[src/rtl/updown_counter_disp_pkg.sv]
// updown_counter_disp_pkg: 7-segment glyphs (bit order gfedcba) and segment bit positions
package updown_counter_disp_pkg;
  localparam int SEG_A = 0;
  localparam int SEG_B = 1;
  localparam int SEG_C = 2;
  localparam int SEG_D = 3;
  localparam int SEG_E = 4;
  localparam int SEG_F = 5;
  localparam int SEG_G = 6;
  localparam logic [6:0] SEG_0 = 7'h3f;
  localparam logic [6:0] SEG_1 = 7'h06;
  localparam logic [6:0] SEG_2 = 7'h5b;
  localparam logic [6:0] SEG_3 = 7'h4f;
  localparam logic [6:0] SEG_4 = 7'h66;
  localparam logic [6:0] SEG_5 = 7'h6d;
  localparam logic [6:0] SEG_6 = 7'h7d;
  localparam logic [6:0] SEG_7 = 7'h07;
  localparam logic [6:0] SEG_8 = 7'h7f;
  localparam logic [6:0] SEG_9 = 7'h6f;
  localparam logic [6:0] SEG_HA = 7'h77;
  localparam logic [6:0] SEG_HB = 7'h7c;
  localparam logic [6:0] SEG_HC = 7'h39;
  localparam logic [6:0] SEG_HD = 7'h5e;
  localparam logic [6:0] SEG_HE = 7'h79;
  localparam logic [6:0] SEG_HF = 7'h71;
endpackage

[src/rtl/updown_counter_disp_seg7.sv]
// seg7_hex_decode: combinational hex nibble to active-high segment pattern
module seg7_hex_decode
  import updown_counter_disp_pkg::*;
(
  input  logic [3:0] hex,
  output logic [6:0] seg
);
  always_comb begin
    case (hex)
      4'h0: seg = SEG_0;
      4'h1: seg = SEG_1;
      4'h2: seg = SEG_2;
      4'h3: seg = SEG_3;
      4'h4: seg = SEG_4;
      4'h5: seg = SEG_5;
      4'h6: seg = SEG_6;
      4'h7: seg = SEG_7;
      4'h8: seg = SEG_8;
      4'h9: seg = SEG_9;
      4'ha: seg = SEG_HA;
      4'hb: seg = SEG_HB;
      4'hc: seg = SEG_HC;
      4'hd: seg = SEG_HD;
      4'he: seg = SEG_HE;
      default: seg = SEG_HF;
    endcase
  end
endmodule

[src/rtl/updown_counter_disp.sv]
// updown_counter_disp: up/down counter with load, modulus, wrap/saturate and scanned hex display
module updown_counter_disp
  import updown_counter_disp_pkg::*;
#(
  parameter int WIDTH    = 8,
  parameter int MAX_VAL  = 255,
  parameter int SATURATE = 0,
  parameter int SCAN_DIV = 4,
  localparam int NDIG    = (WIDTH + 3) / 4
) (
  input  logic             clk,
  input  logic             rst,
  input  logic             en,
  input  logic             updown,
  input  logic             load,
  input  logic [WIDTH-1:0] load_val,
  output logic [WIDTH-1:0] out,
  output logic             tc,
  output logic [6:0]       seg,
  output logic             dp,
  output logic [NDIG-1:0]  digit
);
  localparam int IW = NDIG > 1 ? $clog2(NDIG) : 1;
  localparam int PW = SCAN_DIV > 1 ? $clog2(SCAN_DIV) : 1;
  localparam logic [WIDTH-1:0] MAXV = WIDTH'(MAX_VAL);
  logic dir, hi, lo, tick, nxt_tc;
  logic [WIDTH-1:0] nxt;
  logic [PW-1:0] presc;
  logic [IW-1:0] idx;
  logic [4*NDIG-1:0] wide;
  logic [3:0] nib;
  logic [6:0] glyph;
  // an out-of-range count is a limit step in either direction
  assign hi = out >= MAXV;
  assign lo = out == '0 || out > MAXV;
  assign tick = presc == PW'(SCAN_DIV - 1);
  assign wide = (4*NDIG)'(out);
  assign nib = wide[4*idx +: 4];
  always_comb begin
    nxt = out;
    nxt_tc = 1'b0;
    if (load) nxt = load_val > MAXV ? MAXV : load_val;
    else if (en && updown) begin
      nxt = hi ? (SATURATE != 0 ? out : '0) : out + 1'b1;
      nxt_tc = hi;
    end else if (en) begin
      nxt = lo ? (SATURATE != 0 ? out : MAXV) : out - 1'b1;
      nxt_tc = lo;
    end
  end
  seg7_hex_decode u_dec (.hex(nib), .seg(glyph));
  always_ff @(posedge clk or negedge rst) begin
    if (!rst) begin
      out <= '0;
      tc <= 1'b0;
      seg <= '0;
      dp <= 1'b0;
      digit <= '0;
      dir <= 1'b1;
      idx <= '0;
      presc <= '0;
    end else begin
      out <= nxt;
      tc <= nxt_tc;
      if (en && !load) dir <= updown;
      presc <= tick ? '0 : presc + 1'b1;
      if (tick) idx <= idx == IW'(NDIG - 1) ? '0 : idx + 1'b1;
      digit <= NDIG'(1) << idx;
      seg <= glyph;
      dp <= dir & (idx == '0);
    end
  end
endmodule

[config.mk]
export PLATFORM = asap7
export DESIGN_NAME = updown_counter_disp
export DESIGN_NICKNAME = d
export VERILOG_FILES = /design/src/rtl/updown_counter_disp_pkg.sv /design/src/rtl/updown_counter_disp_seg7.sv /design/src/rtl/updown_counter_disp.sv
export SDC_FILE = /design/constraint.sdc
export NUM_CORES = 1
export LEC_CHECK = 0
export BUFFER_PORTS_ARGS = -buffer_cell BUFx2_ASAP7_75t_R
export CAP_MARGIN = 5
export CORE_MARGIN = 1
export CORE_UTILIZATION = 57
export CORNER = TC
export CTS_BUF_LIST = BUFx4_ASAP7_75t_R BUFx8_ASAP7_75t_R
export CTS_CLUSTER_DIAMETER = 8
export DETAILED_ROUTE_END_ITERATION = 6
export PLACE_DENSITY = 0.82
export REMOVE_ABC_BUFFERS = 1
export SLEW_MARGIN = 5
export SYNTH_ARGS = -nofsm -noshare
export SYNTH_HDL_FRONTEND = slang
export SYNTH_SLANG_ARGS = --single-unit
[constraint.sdc]
# times in ps, capacitances in fF
create_clock -name clk -period 320 [get_ports clk]
set_clock_uncertainty 15 [all_clocks]
set_input_delay 96 -clock clk [delete_from_list [all_inputs] [get_ports clk]]
set_output_delay 96 -clock clk [all_outputs]
set_load 0.5 [all_outputs]
==> metrics, run 1 <==
outcome=completed; Compound-Gate Fraction of Synth Area=0.1929; fraction of power consumed by the clock network=0.198; # DRC=0; Cell Chain, Critical Path=BUFx3 > INVx1 > BUFx2; CP startpoint kind=register; Tcrit/Tclk final=0.9519; Sw Ratio=0.3384; Post-CTS Setup Repair Bufs=0; Crit-path slowest cell=DFFASRHQNx1; Avg Cell Area, Syn=0.1351 sq um; worst endpoint required time=209 ps; share of cells above drive strength 1=0.3606; First-pass DRT Iterations=2; Power Density=8736 nW/um^2; # hold bufs at CTS=0; Min-Delay Path Class=input pin to async pin; synthesized area=21.08 sq um; row count=22; fmax=3283 MHz; synthesis-to-finish area growth=20.54%; Initial Util=0.5869; Core Area=35.93 sq um; largest family of logic cells by synthesized area=simple AND/OR/NAND/NOR gates; placed cell count=248; Final GP Congestion=0.5002; Synth Warn #=1; initial DRC count=26; register area share after synthesis=0.4136; Area contributors post-synth=DFFASRHQNx1 41%, AO21x1 7.9%, XNOR2x2 6.8%, AND2x2 6.2%, INVx1 5.2%; Placement Cell Area=25.05 sq um; via count=1500; Fillers=193; first-pass GRT wire length=628 um; slowest stage delay, CP=78 ps; count leader, synth=INVx1; Chip Height=8.081 um; Routed WL=364 um; Avg Vias per Cell=5.952; Non-Filler Instances=252; post-synthesis adder-cell area fraction=0; Register Area=8.719 sq um; Sink Count=23; Async S/R FF share, synth=1.000; chip width=8.081 um; Reg clk slew, reported paths=25 ps; footprint of the multi-input gates=10.44 sq um; vias in the first global route=1461; largest net degree at the start of global routing=24; Max Buffers Root-to-Sink=2; Simple-Gate Fraction of Synth Area=0.2102; Worst Tran Pin Value=99.53 ps; Pint=146.9 uW; Max Cap Viol=0; synth cell count leaders=25 x INVx1, 23 x DFFASRHQNx1, 19 x AO21x1; diodes inserted=0; Unique masters post-synth=30; Power, Total=222.0 uW; Root Buffer=BUFx4; PortBufs=31; xor-xnor portion of the synthesized cell area=0.09198; Period minus WS final=304.6 ps; register share of total power=0.418; Critical Path Sink Type=output pin; Most used DFF post-synth=DFFASRHQNx1; I/O Pins=32; Layout Utilization=0.7074; die area=65.30 sq um; P_sw=75.13 uW; H-tree depth=1; Comb pwr share=0.383; DR WL/cell=1.444 um; CTS tree=built; Yosys top cell by area=DFFASRHQNx1; Max Slew Vio Count=0; final setup fails=0; RSZ-0062 raised after global routing=false; Final nets=222; Cells after Synth=156; worst skew pair latency=53 ps; maximum VDD drop=2.864 mV; Post-CTS Resized=0; TNS Setup=0 ps; leakage=0.01672 uW; final instance area=25.41 sq um; top cell type's share of synthesized area=0.4136; Critical Path AT=194 ps; Slew HR=0.6890; crit path max fanout=6; Final Hold Viols=0; HPWL after DPL=288.5 um; CTS Buf Count=3; antenna-violating nets left=0; GRT Resource Usage Total=0.07386; crit path kind=register to output pin; GRT overflow=0; Yosys reg bits=23
-- power groups by stage --
stage,combinational [uW],clock [uW],sequential [uW]
after floorplan,62.0,0,93.7
after global placement,83.8,0,94.6
after detailed placement,85.2,0,94.8
after CTS,85.5,44.4,92.7
after global routing,89.7,46.5,93.8
final,85.1,44.0,92.9
-- registers in the layout (all words and copies together), names as in the netlist --
signal and count:
out 8, seg 7, digit 2, presc 2
dir 1, dp 1, idx 1, tc 1
-- layout by cell type, fill, tap and decap left out, types with 3 or more instances in the layout --
master	count
NOR2x1	8
BUFx4	3
INVx1	25
NAND2x1	4
OR3x1	7
TIEHIx1	23
XNOR2x2	9
AO21x1	19
AND3x1	7
OA21x2	6
AND2x2	15
DFFASRHQNx1	23
BUFx2	31
AOI21x1	5
-- metrics by stage --
stage	hold WS [ps]	worst slack [ps]
2_1_floorplan	35.94	30.79
6_report	37.16	15.40
5_1_grt	40.19	9.111
3_3_place_gp	37.14	33.28
4_1_cts	39.51	16.72
3_5_place_dp	38.04	28.88
-- critical path: cells and delay by family, from the launching register on --
| family | cells | cell delay (ps) |
|---|---|---|
| flip-flops | 1 | 77 |
| buffers and inverters | 3 | 63 |
-- worst paths after layout --
kind / slack, ps / startpoint / to / cells past startpoint
max reg2reg: 25 / idx / seg[1] / 5
min reg2reg: 40 / presc[0] / presc[0] / 0
min: 37 / rst / tc / 1
min in group clk: 40 / presc[0] / presc[0] / 0
max in group asynchronous: 204 / rst / dir / 1
max: 15 / out[0] / out[0] / 3
-- kinds of logic (layout without fill, tap and decap cells) --
family,count (synthesis),in the layout
DFF,23,23
buffers and inverters,33,63
and+or+nand+nor,48,48
xor gates and xnor gates,12,12
AOI/OAI and AO/OA,39,39
other,1,23
-- final cells by class --
type	count	area share
Clock inverter	1	0.002295
Tap cell	44	0.05049
Inverter	26	0.04590
Timing Repair Buffer	33	0.09581
Tie cell	23	0.03959
Sequential cell	23	0.3431
Clock buffer	3	0.01205
Multi-Input combinational cell	99	0.4108
-- per-layer routing --
layer  routed length [um]  share of wire  up-vias  global-route usage
M7                      0              0        -                   0
M6                      0              0        0                   0
M5                     16          0.044        0             0.03173
M4                     33          0.091       18             0.02140
M3                    191           0.52       97              0.1608
M2                    123           0.34      797              0.1453
M1                      -              -      588                   -
Power figures use the tool's default switching activity.
==> run 2, diff against run 1 <==
--- a/config.mk
+++ b/config.mk
@@ -5,10 +5,13 @@
 export SDC_FILE = /design/constraint.sdc
 export NUM_CORES = 1
 export LEC_CHECK = 0
+export ABC_CLOCK_PERIOD_IN_PS = 320
 export BUFFER_PORTS_ARGS = -buffer_cell BUFx2_ASAP7_75t_R
 export CAP_MARGIN = 5
+export CELL_PAD_IN_SITES_DETAIL_PLACEMENT = 1
+export CELL_PAD_IN_SITES_GLOBAL_PLACEMENT = 2
 export CORE_MARGIN = 1
-export CORE_UTILIZATION = 57
+export CORE_UTILIZATION = 37
 export CORNER = TC
 export CTS_BUF_LIST = BUFx4_ASAP7_75t_R BUFx8_ASAP7_75t_R
 export CTS_CLUSTER_DIAMETER = 8
==> run 2 against run 1 <==
Clock-buffer cell count did not move. Sequential share of layout area fell by 0.73 points. Clock power about the same. Largest cell class unchanged. Critical endpoint is now out[5]. Cell area is 2.2% higher. Total power rose by 0.78%. Fmax rose by 0.78%. Critical path type unchanged. Setup slack better by 2.4 ps. Register-to-register slack better by 14 ps. Combinational power increased by 4.1%.
==> metrics, run 2 (synthesis results as in run 1) <==
max reg flops=8 (unchanged); Avg Vias per Cell=5.623 (-5.5%); Root Buffer=BUFx4; initial DRC count=43 (+65%); Fillers=388 (+100%); Slew HR=0.6745 (-0.01445); share of cells above drive strength 1=0.3697 (+0.009091); Worst Path Buf+Inv=2 (-1); H-tree depth=1 (unchanged); Tcrit/Tclk final=0.9445 (-0.007401); crit path kind=register to output pin; first-pass GRT wire length=693 um (+10%); R2R setup slack=40 ps (+14 ps); final instance area=25.97 sq um (+2.2%); Final GP Congestion=0.5014 (+0.24%); Worst R2R Path Depth=5 (unchanged); First-pass DRT Iterations=3 (+1); # DRC=0 (unchanged); Period minus WS final=302.2 ps (-2.368 ps); Crit-path slowest cell=DFFASRHQNx1; Cell Chain, Critical Path=INVx1 > BUFx2; Chip Height=9.548 um (+18%); TNS Setup=0 ps (unchanged); Max Buffers Root-to-Sink=2 (unchanged); Biggest register=out; Final Hold Viols=0 (unchanged); footprint of the multi-input gates=10.44 sq um (unchanged); Routed M4 length=28 um (-15%); M3 WL post-DR=215 um (+13%); Register Area=8.719 sq um (unchanged); Post-CTS Resized=0 (unchanged); crit path max fanout=7 (+1); depth of the worst hold-timing path=0; Hold Path End=presc[0]; I/O Pins=32 (unchanged); Min-Delay Path Class=register to register; Placement Cell Area=25.60 sq um (+2.2%); diodes inserted=0 (unchanged); via count=1490 (-0.67%); maximum VDD drop=1.714 mV (-40%); Worst Tran Pin Value=104.2 ps (+4.623 ps); Reg2Reg Launch Point=out[2]; Sink Count=23 (unchanged); PortBufs=31 (unchanged); Core Area=54.72 sq um (+52%); most frequent cells in the layout=31 x BUFx2, 25 x INVx1, 23 x DFFASRHQNx1, 23 x TIEHIx1, 19 x AO21x1; CTS tree=built; CTS Buf Count=3 (unchanged); delay-heaviest family, CP=flip-flops; Critical Path AT=191 ps (-2 ps); Max Cap Viol=0 (unchanged); antenna-violating nets left=0 (unchanged); capturing point of the worst reg2reg path=out[7]; worst skew pair latency=53 ps (about the same); Post-CTS Setup Repair Bufs=0 (unchanged); RSZ-0062 raised after global routing=false; routed length on M2=147 um (+20%); Max Slew Vio Count=0 (unchanged); largest registers=out: 8 flops, seg: 7 flops; synthesis-to-finish area growth=23.17%; CP startpoint kind=register; Routed WL=408 um (+12%); final setup fails=0 (unchanged); Final nets=225 (+1.4%); HPWL after DPL=333.7 um (+16%); GRT overflow=0 (unchanged); slowest stage delay, CP=87 ps (+10 ps); fmax=3309 MHz (+0.78%); Reg clk slew, reported paths=26 ps (about the same); commonest non-fill, non-tap cell in the layout=BUFx2; row count=27 (+23%); Initial Util=0.3853 (-0.2016); DR WL/cell=1.540 um (+6.6%); Power Density=8616 nW/um^2 (-1.4%); outcome=completed; chip width=9.548 um (+18%); largest net degree at the start of global routing=24 (unchanged); worst endpoint required time=209 ps (about the same); die area=91.16 sq um (+40%); # hold bufs at CTS=0 (unchanged); GRT Resource Usage Total=0.06084 (-0.01303); vias in the first global route=1555 (+6.4%); Critical Path Sink Type=output pin; leakage=0.01704 uW (+1.9%); Worst Min Path Start=presc[0]
run 2: metal layers:
layer / share of wire / track usage
M7: 0 / 0
M5: 0.042 / 0.02543
M6: 0 / 0
M2: 0.36 / 0.1171
M4: 0.069 / 0.02021
M3: 0.53 / 0.1323
run 2: layout make-up:
| class | instances | share of cell area |
|---|---|---|
| clock buffer | 3 | 0.01179 |
| clock inverter | 1 | 0.002246 |
| inverter | 26 | 0.04492 |
| multi-input combinational | 99 | 0.4020 |
| sequential | 23 | 0.3358 |
| tap | 54 | 0.06064 |
| tie | 23 | 0.03874 |
| timing repair buffer | 36 | 0.1039 |
run 2: how the worst max path moves through the flow:
stage,start,slack [ps],end,cells past startpoint
final,out[5],18,out[5],2
after global routing,out[5],8,out[5],2
after CTS,out[5],16,out[5],2
after detailed placement,en,29,out[6],6
after global placement,en,32,out[6],6
after floorplan,out[0],31,seg[3],5
run 2: report_power, final:
| part | leakage, uW | switching, uW | internal [uW] |
|---|---|---|---|
| clock network | 0.000409 | 26.0 | 17.9 |
| logic | 0.0125 | 40.6 | 47.9 |
| registers | 0.00408 | 8.92 | 82.4 |
| total | 0.0170 | 75.5 | 148 |
run 2: metrics by stage:
| step | std cells | setup WS [ps] | utilization | hold slack (ps) | total power (uW) |
|---|---|---|---|---|---|
| CTS | 265 | 16.09 | 0.4746 | 38.95 | 226.2 |
| global placement | 261 | 32.13 | 0.4679 | 37.14 | 181.4 |
| global route | 265 | 7.768 | 0.4746 | 39.86 | 233.6 |
| detailed placement | 261 | 28.97 | 0.4679 | 37.66 | 182.9 |
| finish | 265 | 17.76 | 0.4746 | 38.95 | 223.7 |
| floorplan | 171 | 30.79 | - | 35.94 | 155.7 |
